File: config.mk
export PLATFORM = ihp-sg13g2
export DESIGN_NAME = mat_feed_ctrl
export DESIGN_NICKNAME = d
export VERILOG_FILES = /design/src/rtl/mat_feed_ctrl.sv
export SDC_FILE = /design/constraint.sdc
export NUM_CORES = 1
export LEC_CHECK = 0
export BUFFER_PORTS_ARGS = -buffer_cell sg13g2_buf_2
export CORE_MARGIN = 25
export CORE_UTILIZATION = 50
export CTS_CLUSTER_SIZE = 7
export DETAILED_ROUTE_END_ITERATION = 10
export PLACE_DENSITY = 0.76
export SLEW_MARGIN = 30
export SYNTH_ARGS = -nofsm -noshare
export SYNTH_HDL_FRONTEND = slang
export SYNTH_SLANG_ARGS = --single-unit
File: constraint.sdc
create_clock -name sclk -period 1.29 [get_ports sclk]
set_clock_uncertainty 0.1 [all_clocks]
set_input_delay 0.129 -clock sclk [delete_from_list [all_inputs] [get_ports sclk]]
set_output_delay 0.129 -clock sclk [all_outputs]
set_load 0.05 [all_outputs]
File: src/rtl/mat_feed_ctrl.sv
// Frame sequencer ahead of the 3x3 window generator: clears it, feeds one frame, pads flush rows.
// Optional frame statistics counter enabled by defining MAT_FEED_STAT_EN.
module mat_feed_ctrl #(
   parameter int         COL_NUM    = 320,
   parameter int         ROW_NUM    = 720,
   parameter int         FLUSH_ROWS = 1,
   parameter logic [7:0] PAD_VAL    = 8'd0,
   parameter int         GAP        = 0
) (
   input  logic        sclk,
   input  logic        rst_n,
   input  logic        start,
   input  logic [7:0]  in_data,
   input  logic        in_valid,
   output logic        in_ready,
   output logic        mat_rst_n,
   output logic [7:0]  rx_data,
   output logic        pi_flag,
   output logic        busy,
   output logic        frame_done,
   output logic [15:0] frame_cnt
);

   localparam int GW = (GAP > 0) ? $clog2(GAP + 1) : 1;
   localparam logic [GW-1:0] GAP_V    = GW'(GAP);
   localparam logic [GW-1:0] GAP_ONE  = GW'(1);
   localparam logic [10:0]   COL_LAST = 11'(COL_NUM - 1);
   localparam logic [10:0]   ROW_LAST = 11'(ROW_NUM - 1);
   localparam logic [12:0]   FL_LAST  = 13'(FLUSH_ROWS * COL_NUM - 1);

   typedef enum logic [2:0] {S_IDLE, S_CLR, S_FEED, S_FLUSH, S_DONE} state_t;

   state_t        state, nxt;
   logic          clr_cnt;
   logic          clear_n;
   logic [10:0]   col_cnt, row_cnt;
   logic [12:0]   flush_cnt;
   logic [GW-1:0] gap_cnt;
   logic          xfer, flush_issue;

   always_ff @(posedge sclk or negedge rst_n) begin
      if (!rst_n) state <= S_IDLE;
      else        state <= nxt;
   end

   always_comb begin
      nxt         = state;
      in_ready    = 1'b0;
      frame_done  = 1'b0;
      xfer        = 1'b0;
      flush_issue = 1'b0;
      case (state)
         S_IDLE:  if (start) nxt = S_CLR;
         S_CLR:   if (clr_cnt) nxt = S_FEED;
         S_FEED: begin
            in_ready = (gap_cnt == '0);
            xfer     = in_valid & in_ready;
            if (xfer && col_cnt == COL_LAST && row_cnt == ROW_LAST)
               nxt = (FLUSH_ROWS > 0) ? S_FLUSH : S_DONE;
         end
         S_FLUSH: begin
            flush_issue = (gap_cnt == '0);
            if (flush_issue && flush_cnt == FL_LAST) nxt = S_DONE;
         end
         S_DONE: begin
            frame_done = 1'b1;
            nxt        = S_IDLE;
         end
         default: nxt = S_IDLE;
      endcase
   end

   assign busy      = (state != S_IDLE);
   assign mat_rst_n = rst_n & clear_n;

   always_ff @(posedge sclk or negedge rst_n) begin
      if (!rst_n) begin
         clr_cnt   <= 1'b0;
         clear_n   <= 1'b1;
         col_cnt   <= '0;
         row_cnt   <= '0;
         flush_cnt <= '0;
         gap_cnt   <= '0;
         rx_data   <= '0;
         pi_flag   <= 1'b0;
      end else begin
         // clear_n tracks the CLR state exactly, so the generator sees two low cycles
         clear_n <= (nxt != S_CLR);
         clr_cnt <= (state == S_CLR) ? ~clr_cnt : 1'b0;
         pi_flag <= xfer | flush_issue;
         if (xfer)             rx_data <= in_data;
         else if (flush_issue) rx_data <= PAD_VAL;

         if (state == S_DONE)          gap_cnt <= '0;
         else if (xfer | flush_issue)  gap_cnt <= GAP_V;
         else if (gap_cnt != '0)       gap_cnt <= gap_cnt - GAP_ONE;

         if (state == S_DONE) begin
            col_cnt   <= '0;
            row_cnt   <= '0;
            flush_cnt <= '0;
         end else begin
            if (xfer) begin
               if (col_cnt == COL_LAST) begin
                  col_cnt <= '0;
                  row_cnt <= row_cnt + 11'd1;
               end else begin
                  col_cnt <= col_cnt + 11'd1;
               end
            end
            if (flush_issue) flush_cnt <= flush_cnt + 13'd1;
         end
      end
   end

`ifdef MAT_FEED_STAT_EN
   logic [15:0] fcnt;
   always_ff @(posedge sclk or negedge rst_n) begin
      if (!rst_n)          fcnt <= '0;
      else if (frame_done) fcnt <= fcnt + 16'd1;
   end
   assign frame_cnt = fcnt;
`else
   assign frame_cnt = 16'd0;
`endif

endmodule

Word level (Yosys, flattened, before mapping)
Cells that the tools add are included.
{"block": "word_totals", "ff_bits": 50, "input_bits": 12, "output_inout_bits": 29}
{"block": "classes", "add_sub_neg": 4, "n_eq_ne": 8, "n_mux": 23, "bitwise": 5, "n_reduce_logical": 10}
{"operator": "11-bit two-way mux", "n": 6}
{"operator": "13-bit two-way mux", "n": 2}
{"operator": "11-bit by 1-bit adder with 11-bit output (second input constant)", "n": 2}
{"operator": "8-bit two-way mux", "n": 2}
{"operator": "13-bit by 1-bit adder with 13-bit output (second input constant)", "n": 1}
{"operator": "13-bit by 9-bit equality test with 1-bit output (second input constant)", "n": 1}
{"operator": "3-bit two-way mux", "n": 4}
{"operator": "3-bit one-hot mux with 4 select lines", "n": 1}
{"operator": "11-bit by 10-bit equality test with 1-bit output (second input constant)", "n": 1}
{"operator": "11-bit by 9-bit equality test with 1-bit output (second input constant)", "n": 1}
{"operator": "1-bit two-way mux", "n": 8}
{"operator": "2-bit nonzero test", "n": 4}
{"operator": "3-bit by 2-bit equality test with 1-bit output (second input constant)", "n": 2}
{"operator": "3-bit by 1-bit equality test with 1-bit output (second input constant)", "n": 1}
{"operator": "3-bit equality test (second input constant)", "n": 1}
{"operator": "1-bit logical AND", "n": 3}
{"operator": "3-bit zero test", "n": 1}
{"operator": "3-bit by 1-bit != test with 1-bit output (second input constant)", "n": 1}
{"operator": "3-bit nonzero test", "n": 1}
{"operator": "1-bit AND", "n": 2}
{"operator": "1-bit inverter", "n": 2}
{"operator": "2-bit AND reduction", "n": 1}
{"operator": "1-bit OR", "n": 1}
{"operator": "1-bit subtractor (second input constant)", "n": 1}

Logic depth before layout (Yosys ltp)
Gate-level depths: netlist of run 1.
{"block": "depth", "word_depth": 7, "mapped_depth": 6, "depth_no_buf": 4}

Worst setup path before layout of run 1
Ideal clock, no wire load.
{"block": "synth_path", "path_kind": "register to register", "start": "reg state[1]", "end": "reg col_cnt[4]", "setup_ps": 133, "arrival_ps": 977, "required_time_ps": 1057, "slack_ps": 80, "path_stages_with_launch": 7, "synth_period_minus_slack_ps": 1210, "path_cell_list": "dfrbpq_1 nor2_1 and2_1 buf_1 buf_2 buf_1 nor2_1"}
{"block": "synth_between", "elab_chain_cells": 3}
{"item": "from (decl)", "line": "33", "text": "state_t state, nxt;"}
{"item": "from (signal assigned)", "line": "43", "text": "else state <= nxt;"}
{"item": "3-bit by 2-bit equality test with 1-bit output", "line": "52", "text": "case (state)"}
{"item": "1-bit two-way mux", "line": "52"}
{"item": "2-bit nonzero test (no source line)"}
{"item": "to (signal assigned)", "line": "108", "text": "col_cnt <= col_cnt + 11'd1;"}
{"item": "to (decl)", "line": "36", "text": "logic [10:0] col_cnt, row_cnt;"}
Parallel ways exist; a longest one is shown, timed or not.
A chain may end at the register's enable or synchronous reset.

Worst setup path in the final report of run 1
{"block": "layout_path", "start": "reg state[1]", "end": "reg flush_cnt[10]"}
{"block": "layout_between", "elab_chain_cells": 3}
{"item": "3-bit by 2-bit equality test with 1-bit output", "line": "52"}
{"item": "1-bit two-way mux", "line": "52"}
{"item": "2-bit nonzero test (no source line)"}
{"item": "to (signal assigned)", "line": "111", "text": "if (flush_issue) flush_cnt <= flush_cnt + 13'd1;"}
{"item": "to (decl)", "line": "37", "text": "logic [12:0] flush_cnt;"}
Parallel ways exist; a longest one is shown, timed or not.

==> results of run 1 <==
==> layout make-up <==
cell class	instances	area [um2]
clock buffer	9	131
tie	16	116
fill	470	3590
timing repair buffer	73	675
sequential	49	2400
clock inverter	7	38.1
multi-input combinational	185	2040
inverter	22	120
==> Yosys cell counts <==
master and n:
a21o_1 1, a21oi_1 7, a221oi_1 4, a22oi_1 9
and2_1 9, and3_1 1, and4_1 4, buf_1 28
buf_2 2, buf_4 1, buf_8 1, dfrbpq_1 49
inv_1 22, mux2_1 12, nand2_1 10, nand2b_1 1
nand3_1 16, nand3b_1 4, nand4_1 8, nor2_1 32
nor2_2 1, nor2b_1 13, nor3_1 10, nor4_1 11
nor4_2 1, o21ai_1 11, or2_1 1, or3_1 2
or4_1 4, tielo 1, xnor2_1 10, xor2_1 3
==> final timing paths <==
check,cells past startpoint,slack [ns],endpoint
hold reg to reg,1,0.17,clr_cnt$_DFF_PN0_
hold / removal,3,0.02,rx_data[2]$_DFFE_PN0P_
setup reg to reg,6,0.04,flush_cnt[10]$_DFFE_PN0P_
setup / recovery,6,0.04,flush_cnt[10]$_DFFE_PN0P_
max in group asynchronous,3,0.63,col_cnt[10]$_DFFE_PN0P_
min in group asynchronous,1,0.04,flush_cnt[5]$_DFFE_PN0P_
==> worst register-to-register path: cells and delay by family (launching register included) <==
| kind | cells | stage delay (ns) |
|---|---|---|
| DFF | 1 | 0.22 |
| and+or+nand+nor | 3 | 0.40 |
| buffers and inverters | 2 | 0.27 |
| xor gates and xnor gates | 1 | 0.14 |
==> registers in the layout (all words and copies together) (netlist names) <==
register and flops:
col_cnt 11, rx_data 8, flush_cnt 13, clr_cnt 1, row_cnt 11, pi_flag 1, clear_n 1, state 3
==> power breakdown <==
| part | internal (W) | switching (W) |
|---|---|---|
| sequential | 0.00220 | 0.0000494 |
| clock | 0.000273 | 0.000321 |
| combinational | 0.000165 | 0.000264 |
| total | 0.00264 | 0.000634 |
==> metal layers <==
layer	wire, um	vias up	share of wire (%)	global-route usage, %
Metal5	4	-	0.049	0
Metal4	81	2	1.0	0
Metal3	3560	26	44	8.08
Metal2	4470	962	55	13.5
Metal1	-	1141	-	-
==> through the flow <==
stage	worst slack [ns]	cells	util, %	TNS, ns
floorplan	0.0801	304	-	0
global placement	0.0597	336	56.0	0
detailed placement	0.0180	336	56.0	0
CTS	0.00785	357	58.8	0
global route	-0.0763	361	60.6	-0.172
finish	0.0373	361	60.6	0
==> cell families (layout without fill, tap and decap cells) <==
group / Yosys count / in the layout / share of synthesized area [%]
AOI/OAI and AO/OA: 32 / 32 / 7.02
xor gates and xnor gates: 13 / 13 / 3.99
buffers and inverters: 54 / 111 / 8.02
DFF: 49 / 49 / 50.8
muxes: 12 / 12 / 4.61
other: 1 / 16 / 0.154
and+or+nand+nor: 128 / 128 / 25.4
==> timing repair <==
item,in CTS,in global routing
endpoints found under the hold margin,5,1
hold buffers,5,1
endpoints found under the setup margin,0,30
setup buffers,0,3
resized for setup,0,17
==> key figures, run 1 <==
Status
  – Status: finished, final reports clean

Logic synthesis
  – Seq/Total Area, Yosys: about half
  – Synth warn: 1
  – Syn Area/Cell: between 15 and 20 um2
  – Top cells by area, synth: dfrbpq_1 (51%), nor2_1 (4.9%), mux2_1 (4.6%)
  – Synth area leader: dfrbpq_1
  – #FFs+latches synth: between 40 and 50
  – Synth top area share: 50.8%
  – Post-Syn Area: about 4700 um2
  – Unique cell type count in the Yosys netlist: 32
  – Mapped Cells: 289

Final layout
  – Design Area, Final: approximately 5500 um2
  – Commonest non-fill, non-tap cell in the layout: dfrbpq_1
  – Share of cells above drive strength 1: 16.6%
  – Commonest non-fill, non-tap cells in the layout: dfrbpq_1 (48), buf_2 (33), nor2_1 (32)
  – Ant. Diodes: 0
  – Area grow syn2layout: 16.8%
  – Nets@finish: between 300 and 400

Drt
  – Antenna Nets Post-Route: 0
  – Vias post-DR: approximately 2100
  – Number of DRC markers in iteration 0: 97
  – Total iterations of the first detailed-routing run: 4
  – DRC Markers: 0
  – Vias per inst: between 5 and 6
  – WL per Instance: 22.5 um
  – Drt total wl: 8110 um

STA
  – Rel. slew slack: between 80% and 90%
  – Post-layout min period: 1.25 ns
  – Fin crit share: 97.1%
  – Fin. Hold Viols: 0
  – Final Max Tran Viols: 0
  – Max Clk Rate: between 700 and 800 MHz
  – Hold slack: 0.0173 ns
  – Pins over their fanout limit: 0
  – RSZ-0062 raised after global routing: true
  – Slew @ Worst Pin: between 0.3 and 0.4 ns
  – Endpoints failing setup: 0

Clock network
  – Worst-Skew Late Latency: ~0.23 ns
  – Clock tree buffer depth: 2
  – Root Buffer: buf_4
  – Total clock sinks: approximately 50
  – CTS tree: built
  – Total CTS buffers: 9
  – Clk pin slew, worst setup/hold paths: ~0.050 ns
  – # H-tree levels: 3

Place
  – Placed Area: 5110 um2
  – Port Buffer Count: 24
  – Final HPWL DP: roughly 6000 um
  – Global placer's final weighted congestion: 0.541

Floorplan
  – Die H: between 100 and 150 um
  – Core area: 9120 um2
  – Full die area: between 20000 and 25000 um2
  – Tapcell Cnt: 0
  – I/O pins: between 40 and 50
  – Initial core utilization: around half
  – Die W: approximately 150 um
  – # rows: 25

Critical path
  – Critical path's slowest cell: nor4_1
  – Cell Chain, Critical Path: buf_1 -> nand3b_1 -> buf_1 -> nor4_1 -> xnor2_1 -> nor2_1
  – Worst setup EP type: register
  – Worst endpoint required time: ~1.3 ns
  – Startpoint Class: register
  – CP peak stage delay: between 0.2 and 0.25 ns
  – Most used cell, CP: buf_1
  – CP Max Fanout: 7
  – Worst R2R Start: state[1]$_DFF_PN0_
  – Family with the most delay on the worst path: simple AND/OR/NAND/NOR gates
  – Crit path DAT: 1.27 ns
  – Worst Setup SP: state[1]$_DFF_PN0_
  – Buffers & Inverters on Critical Path: 2
  – Setup CP Type: register to register

Pwr
  – Pwr Density: 592 nW/um2
  – Final Power: ~0.0033 W
  – Leakage Power: around 250 nW
  – Worst VDD drop: between 3000 and 4000 uV

Global route
  – Total GRT Usage: between 5 and 6%
  – Initial antenna violation count: 0
  – Wire length of the first global-routing pass: 13100 um
  – Largest net degree at the start of global routing: 9
  – Grt ovf: 0
  – Vias in the first global route: 2148

Worst hold path
  – Hold Path Origin: in_data[2]
  – Worst hold path class: input pin to register

Flow run
  – Max Cap Viol: 0
(Power assumes the default switching activity.)
==> run 2, diff against run 1 <==
- SETUP_SLACK_MARGIN: unset -> 0.2
==> run 2 against run 1 <==
  * Cell area increased by 13%
  * Critical path type unchanged
  * First-iteration DRC count increased by 88%
  * Largest power group unchanged
  * Wire length increased by 23%
==> key figures, run 2 (same netlist as run 1, synthesis figures left out) <==
Final layout
  – Fill cells: 394 (-16%)
  – Nets@finish: 396 (+7.6%)
  – Share of cells above drive strength 1: 29.3% (+13 points)
  – Cell Count, Final, Fillers Out: 389 (+7.8%)
  – Biggest register: flush_cnt
  – Final core utilization: 68.7% (+8.1 points)
  – Top Registers: flush_cnt x13, col_cnt x11, row_cnt x11
  – Seq. cell area: 2430 um2 (+1.1%)
  – Ant. Diodes: 0 (unchanged)
  – Commonest non-fill, non-tap cell in the layout: buf_1
  – Max FFs per register: 13 (unchanged)
  – Area grow syn2layout: 32.4%
  – Area of the multi-input gates: 2130 um2 (+4.2%)
  – Commonest non-fill, non-tap cells in the layout: buf_1 (35), dfrbpq_1 (34), buf_2 (34)

Floorplan
  – Core area: 9120 um2 (unchanged)
  – I/O pins: 41 (unchanged)
  – Tapcell Cnt: 0 (unchanged)
  – Die H: 147 um (unchanged)
  – Die W: 147 um (unchanged)
  – # rows: 25 (unchanged)
  – Initial core utilization: 51.9% (unchanged)
  – Full die area: 21700 um2 (unchanged)

Drt
  – Total iterations of the first detailed-routing run: 4 (unchanged)
  – Antenna Nets Post-Route: 0 (unchanged)
  – Number of DRC markers in iteration 0: 182 (+88%)
  – DRC Markers: 0 (unchanged)
  – Drt total wl: 9990 um (+23%)
  – WL per Instance: 25.7 um (+14%)
  – Vias per inst: 6.06 (+2.6%)
  – Vias post-DR: 2356 (+11%)

Critical path
  – Crit path DAT: 1.24 ns (-0.03 ns)
  – CP peak stage delay: 0.20 ns (-0.04 ns)
  – Family with the most delay on the worst path: simple AND/OR/NAND/NOR gates
  – Buffers & Inverters on Critical Path: 2 (unchanged)
  – Worst endpoint required time: 1.31 ns (about the same)
  – CP Max Fanout: 5 (-2)
  – Setup CP Type: register to register
  – Startpoint Class: register
  – Cell Chain, Critical Path: and2_2 -> nand4_1 -> buf_4 -> buf_8 -> nor4_2 -> mux2_1
  – Worst setup EP type: register
  – Critical path's slowest cell: dfrbpq_2

Pwr
  – Comb pwr share: 14.7% (+1.6 points)
  – Psw: 0.000704 W (+11%)
  – Switching power share of the total: 20.7% (+1.3 points)
  – Int Power: 0.00269 W (+2.2%)
  – Clock group share of total power: 18.4% (+0.2 points)
  – Sequential group share of total power: 66.9% (-1.8 points)
  – Worst VDD drop: 3810 uV (+20%)
  – Leakage Power: 230 nW (-8.4%)
  – Pwr Density: 542 nW/um2 (-8.4%)

Place
  – Placed insts: 332 (-1.2%)
  – Port Buffer Count: 24 (unchanged)
  – Final HPWL DP: 6350 um (+3.3%)
  – Global placer's final weighted congestion: 0.541 (unchanged)
  – Placement Setup Slack: 0.0187 ns (+0.000698 ns)

STA
  – Slew @ Worst Pin: 0.251 ns (-0.0517 ns)
  – Rel. slew slack: 90.0% (+2.1 points)
  – Endpoints failing setup: 0 (unchanged)
  – Max Clk Rate: 820 MHz (+2.7%)
  – Worst setup margin: 0.0705 ns (+0.0332 ns)
  – Fin crit share: 94.5% (-2.6 points)
  – Pins over their fanout limit: 0 (unchanged)
  – Final Max Tran Viols: 0 (unchanged)
  – TNS Setup: 0 ns (unchanged)
  – RSZ-0062 raised after global routing: true
  – Post-layout min period: 1.22 ns (-0.0332 ns)
  – Fin. Hold Viols: 0 (unchanged)

Status
  – Status: finished, final reports clean

Flow run
  – Max Cap Viol: 0 (unchanged)

Clock network
  – Root Buffer: buf_4
  – Worst-Skew Late Latency: 0.24 ns (about the same)
  – # H-tree levels: 3 (unchanged)
  – Total CTS buffers: 9 (unchanged)
  – Clk pin slew, worst setup/hold paths: 0.05 ns (about the same)
  – Clock tree buffer depth: 2 (unchanged)
  – CTS tree: built
  – Total clock sinks: 49 (unchanged)

Global route
  – Initial antenna violation count: 0 (unchanged)
  – Grt ovf: 0 (unchanged)
  – Wire length of the first global-routing pass: 14400 um (+9.7%)
  – Total GRT Usage: 5.83% (+0.59 points)
  – Vias in the first global route: 2292 (+6.7%)
  – Largest net degree at the start of global routing: 9 (unchanged)

Worst hold path
  – Worst hold path class: input pin to register
==> run 2: per-layer routing <==
metal   GRT usage, %  wire length, um
Metal5             0               21
Metal4             0              199
Metal3          8.65             4100
Metal2          15.5             5670
==> run 2: path summary, 6_finish.rpt <==
path / end / from / slack [ns] / cells past startpoint
setup / recovery: row_cnt[3]$_DFFE_PN0P_ / col_cnt[5]$_DFFE_PN0P_ / 0.07 / 6
min in group asynchronous: clr_cnt$_DFF_PN0_ / rst_n / 0.07 / 1
hold / removal: clear_n$_DFF_PN1_ / start / 0.01 / 2
max in group asynchronous: col_cnt[3]$_DFFE_PN0P_ / rst_n / 0.63 / 3
setup reg to reg: row_cnt[3]$_DFFE_PN0P_ / col_cnt[5]$_DFFE_PN0P_ / 0.07 / 6
hold reg to reg: clr_cnt$_DFF_PN0_ / clr_cnt$_DFF_PN0_ / 0.17 / 1
==> run 2: power by group through the flow <==
| stage | registers, W | logic [W] | clock network (W) |
|---|---|---|---|
| floorplan | 0.00233 | 0.000210 | 0 |
| global placement | 0.00230 | 0.000343 | 0 |
| detailed placement | 0.00230 | 0.000352 | 0 |
| CTS | 0.00226 | 0.000439 | 0.000631 |
| global route | 0.00227 | 0.000534 | 0.000696 |
| finish | 0.00227 | 0.000499 | 0.000626 |
==> run 2: area by class of cell <==
class / instances / area share (%)
tie cells: 16 / 1.85
flip-flops and latches: 49 / 38.8
multi-input cells: 185 / 34.0
repair buffers: 101 / 20.7
inverters: 22 / 1.94
clock buffers: 9 / 2.09
clock inverters: 7 / 0.609
==> run 2: through the flow <==
stage	area (um2)	power, W	hold slack (ns)
floorplan	4860	0.00254	0.126
global placement	5100	0.00264	0.157
detailed placement	5100	0.00265	0.156
CTS	5810	0.00333	0.00154
global route	6260	0.00350	0.00120
finish	6260	0.00340	0.0132
==> run 2: what timing repair did <==
| item | CTS | global route |
|---|---|---|
| pin swaps | 18 | 24 |
| gates resized for setup | 58 | 45 |
| setup endpoints to repair | 44 | 44 |
| hold buffers | 5 | 2 |
| hold endpoints to repair | 5 | 2 |
| setup buffers | 21 | 13 |
==> run 3, diff against run 2 <==
- CORE_UTILIZATION: 50 -> 45
- GPL_ROUTABILITY_DRIVEN: unset -> 0
- HOLD_SLACK_MARGIN: unset -> 0.02
- PLACE_DENSITY: 0.76 -> 0.69
==> run 3 against run 2 <==
  * Power down 0.32%
  * Die area up 7.3%
  * Sequential cell count unchanged
  * First-iteration DRC count down 21%
  * Fmax is 2.8% higher
  * Final cell count rose by 7.7%
  * Global-route usage decreased by 0.64 points
  * Wire length is 3.6% lower
  * Via count rose by 0.13%
  * Critical path type unchanged
  * Clock power fell by 3%
  * Register-to-register slack gained 0.03 ns
==> key figures, run 3 (same netlist as run 1, synthesis figures left out) <==
Global route
  – Grt ovf: 0 (unchanged)
  – Vias in the first global route: 2276 (-0.70%)
  – Initial antenna violation count: 0 (unchanged)
  – Wire length of the first global-routing pass: 14000 um (-2.4%)
  – Largest net degree at the start of global routing: 9 (unchanged)
  – Total GRT Usage: 5.19% (-0.64 points)

Critical path
  – Setup CP Type: register to register
  – CP Max Fanout: 8 (+3)
  – Startpoint Class: register
  – Crit path DAT: 1.20 ns (-0.04 ns)
  – Worst Setup SP: state[0]$_DFF_PN0_
  – Worst R2R Start: state[0]$_DFF_PN0_
  – Worst endpoint required time: 1.31 ns (about the same)
  – Worst setup EP type: register

Final layout
  – Commonest non-fill, non-tap cells in the layout: buf_1 (64), buf_2 (45), nor2_1 (30)
  – Area grow syn2layout: 32.4% (about the same)
  – Share of cells above drive strength 1: 27.9% (-1.4 points)
  – Final core utilization: 62.6% (-6.1 points)
  – Nets@finish: 426 (+7.6%)
  – Top Registers: flush_cnt x13, col_cnt x11, row_cnt x11
  – Ant. Diodes: 0 (unchanged)
  – Commonest non-fill, non-tap cell in the layout: buf_1
  – Max FFs per register: 13 (unchanged)
  – Biggest register: flush_cnt

STA
  – Endpoints failing setup: 0 (unchanged)
  – Final Max Tran Viols: 0 (unchanged)
  – Pins over their fanout limit: 0 (unchanged)
  – Fin. Hold Viols: 0 (unchanged)
  – Fin crit share: 91.9% (-2.6 points)
  – Rel. slew slack: 90.9% (+0.95 points)
  – Post-layout min period: 1.19 ns (-0.0334 ns)
  – Worst setup margin: 0.104 ns (+0.0334 ns)
  – Max Clk Rate: 843 MHz (+2.8%)
  – RSZ-0062 raised after global routing: true
  – Slew @ Worst Pin: 0.227 ns (-0.0237 ns)

Floorplan
  – Die W: 153 um (+3.6%)
  – Initial core utilization: 47.3% (-4.6 points)
  – I/O pins: 41 (unchanged)
  – Core area: 10000 um2 (+9.7%)
  – Die H: 153 um (+3.6%)
  – # rows: 26 (+4.0%)
  – Full die area: 23300 um2 (+7.3%)
  – Tapcell Cnt: 0 (unchanged)

Clock network
  – Total clock sinks: 49 (unchanged)
  – Clk pin slew, worst setup/hold paths: 0.05 ns (about the same)
  – Worst-Skew Late Latency: 0.23 ns (about the same)
  – Root Buffer: buf_4
  – Total CTS buffers: 9 (unchanged)
  – Clock tree buffer depth: 2 (unchanged)
  – # H-tree levels: 3 (unchanged)
  – CTS tree: built

Drt
  – Number of DRC markers in iteration 0: 143 (-21%)
  – WL per Instance: 23.0 um (-11%)
  – Vias per inst: 5.63 (-7.0%)
  – Drt total wl: 9630 um (-3.6%)
  – Antenna Nets Post-Route: 0 (unchanged)
  – Vias post-DR: 2359 (+0.13%)
  – DRC Markers: 0 (unchanged)
  – Total iterations of the first detailed-routing run: 4 (unchanged)

Place
  – Port Buffer Count: 24 (unchanged)
  – Final HPWL DP: 6310 um (-0.59%)
  – Placement Setup Slack: -0.00212 ns (-0.0209 ns)

Status
  – Status: finished, final reports clean

Worst hold path
  – Worst hold path class: register to register
  – Hold Path Origin: clr_cnt$_DFF_PN0_

Pwr
  – Leakage Power: 271 nW (+18%)
  – Worst VDD drop: 7620 uV (+100%)
  – Pwr Density: 541 nW/um2 (-0.29%)

Flow run
  – Max Cap Viol: 0 (unchanged)
## run 3: changes by cell type in the layout (fill, tap and decap cells not counted), sizes merged
cell         delta
dlygate4sd3     +3
buf            +27
## run 3: power by group
part,internal (W),switching (W),total [W]
clock network,0.000273,0.000334,0.000607
logic,0.000214,0.000288,0.000502
registers,0.00222,0.0000609,0.00228
total,0.00270,0.000682,0.00339
## run 3: timing repair
item	in CTS	in global routing
gates resized for setup	37	43
pin swaps	16	26
setup endpoints to repair	38	45
endpoints found under the hold margin	11	0
hold buffers	10	0
setup buffers	22	33
## run 3: critical path: stages (launching register included)
cell and delay, ns:
dfrbpq_2 0.22, nor2_2 0.12, nand3_1 0.15, buf_8 0.13, buf_8 0.08, or4_1 0.22, nand3b_1 0.06
## run 3: worst paths after layout
kind                                             to  slack (ns)  cells after the start
min in group asynchronous  flush_cnt[0]$_DFFE_PN0P_        0.23                      2
min reg2reg                       clr_cnt$_DFF_PN0_        0.18                      1
max                              state[0]$_DFF_PN0_        0.10                      6
max in group asynchronous    row_cnt[9]$_DFFE_PN0P_        0.56                      4
max reg2reg                      state[0]$_DFF_PN0_        0.10                      6
min                               clr_cnt$_DFF_PN0_        0.18                      1
## run 3: final cells by class
type / count / area (um2)
clock inverter: 7 / 38.1
clock buffer: 9 / 131
timing repair buffer: 131 / 1290
fill: 500 / 3740
tie: 16 / 116
sequential: 49 / 2440
inverter: 22 / 123
multi-input combinational: 185 / 2130
## run 3: through the flow
stage / power (W) / instances / instance area [um2] / hold WS, ns / setup TNS, ns
after floorplan: 0.00254 / 304 / 4860 / 0.126 / 0
after detailed placement: 0.00265 / 338 / 5150 / 0.159 / -0.00212
after global routing: 0.00350 / 419 / 6260 / 0.188 / 0
after CTS: 0.00335 / 386 / 5830 / 0.149 / 0
after global placement: 0.00264 / 337 / 5150 / 0.150 / 0
final: 0.00339 / 419 / 6260 / 0.182 / 0
## run 3: metal layers
layer | routed length, um | vias to the layer above | part of all wire [%] | GRT usage [%]
Metal5 | 0 | - | 0 | 0
Metal4 | 132 | 0 | 1.4 | 0
Metal3 | 4010 | 31 | 42 | 7.93
Metal2 | 5490 | 1060 | 57 | 13.4
Metal1 | - | 1268 | - | -
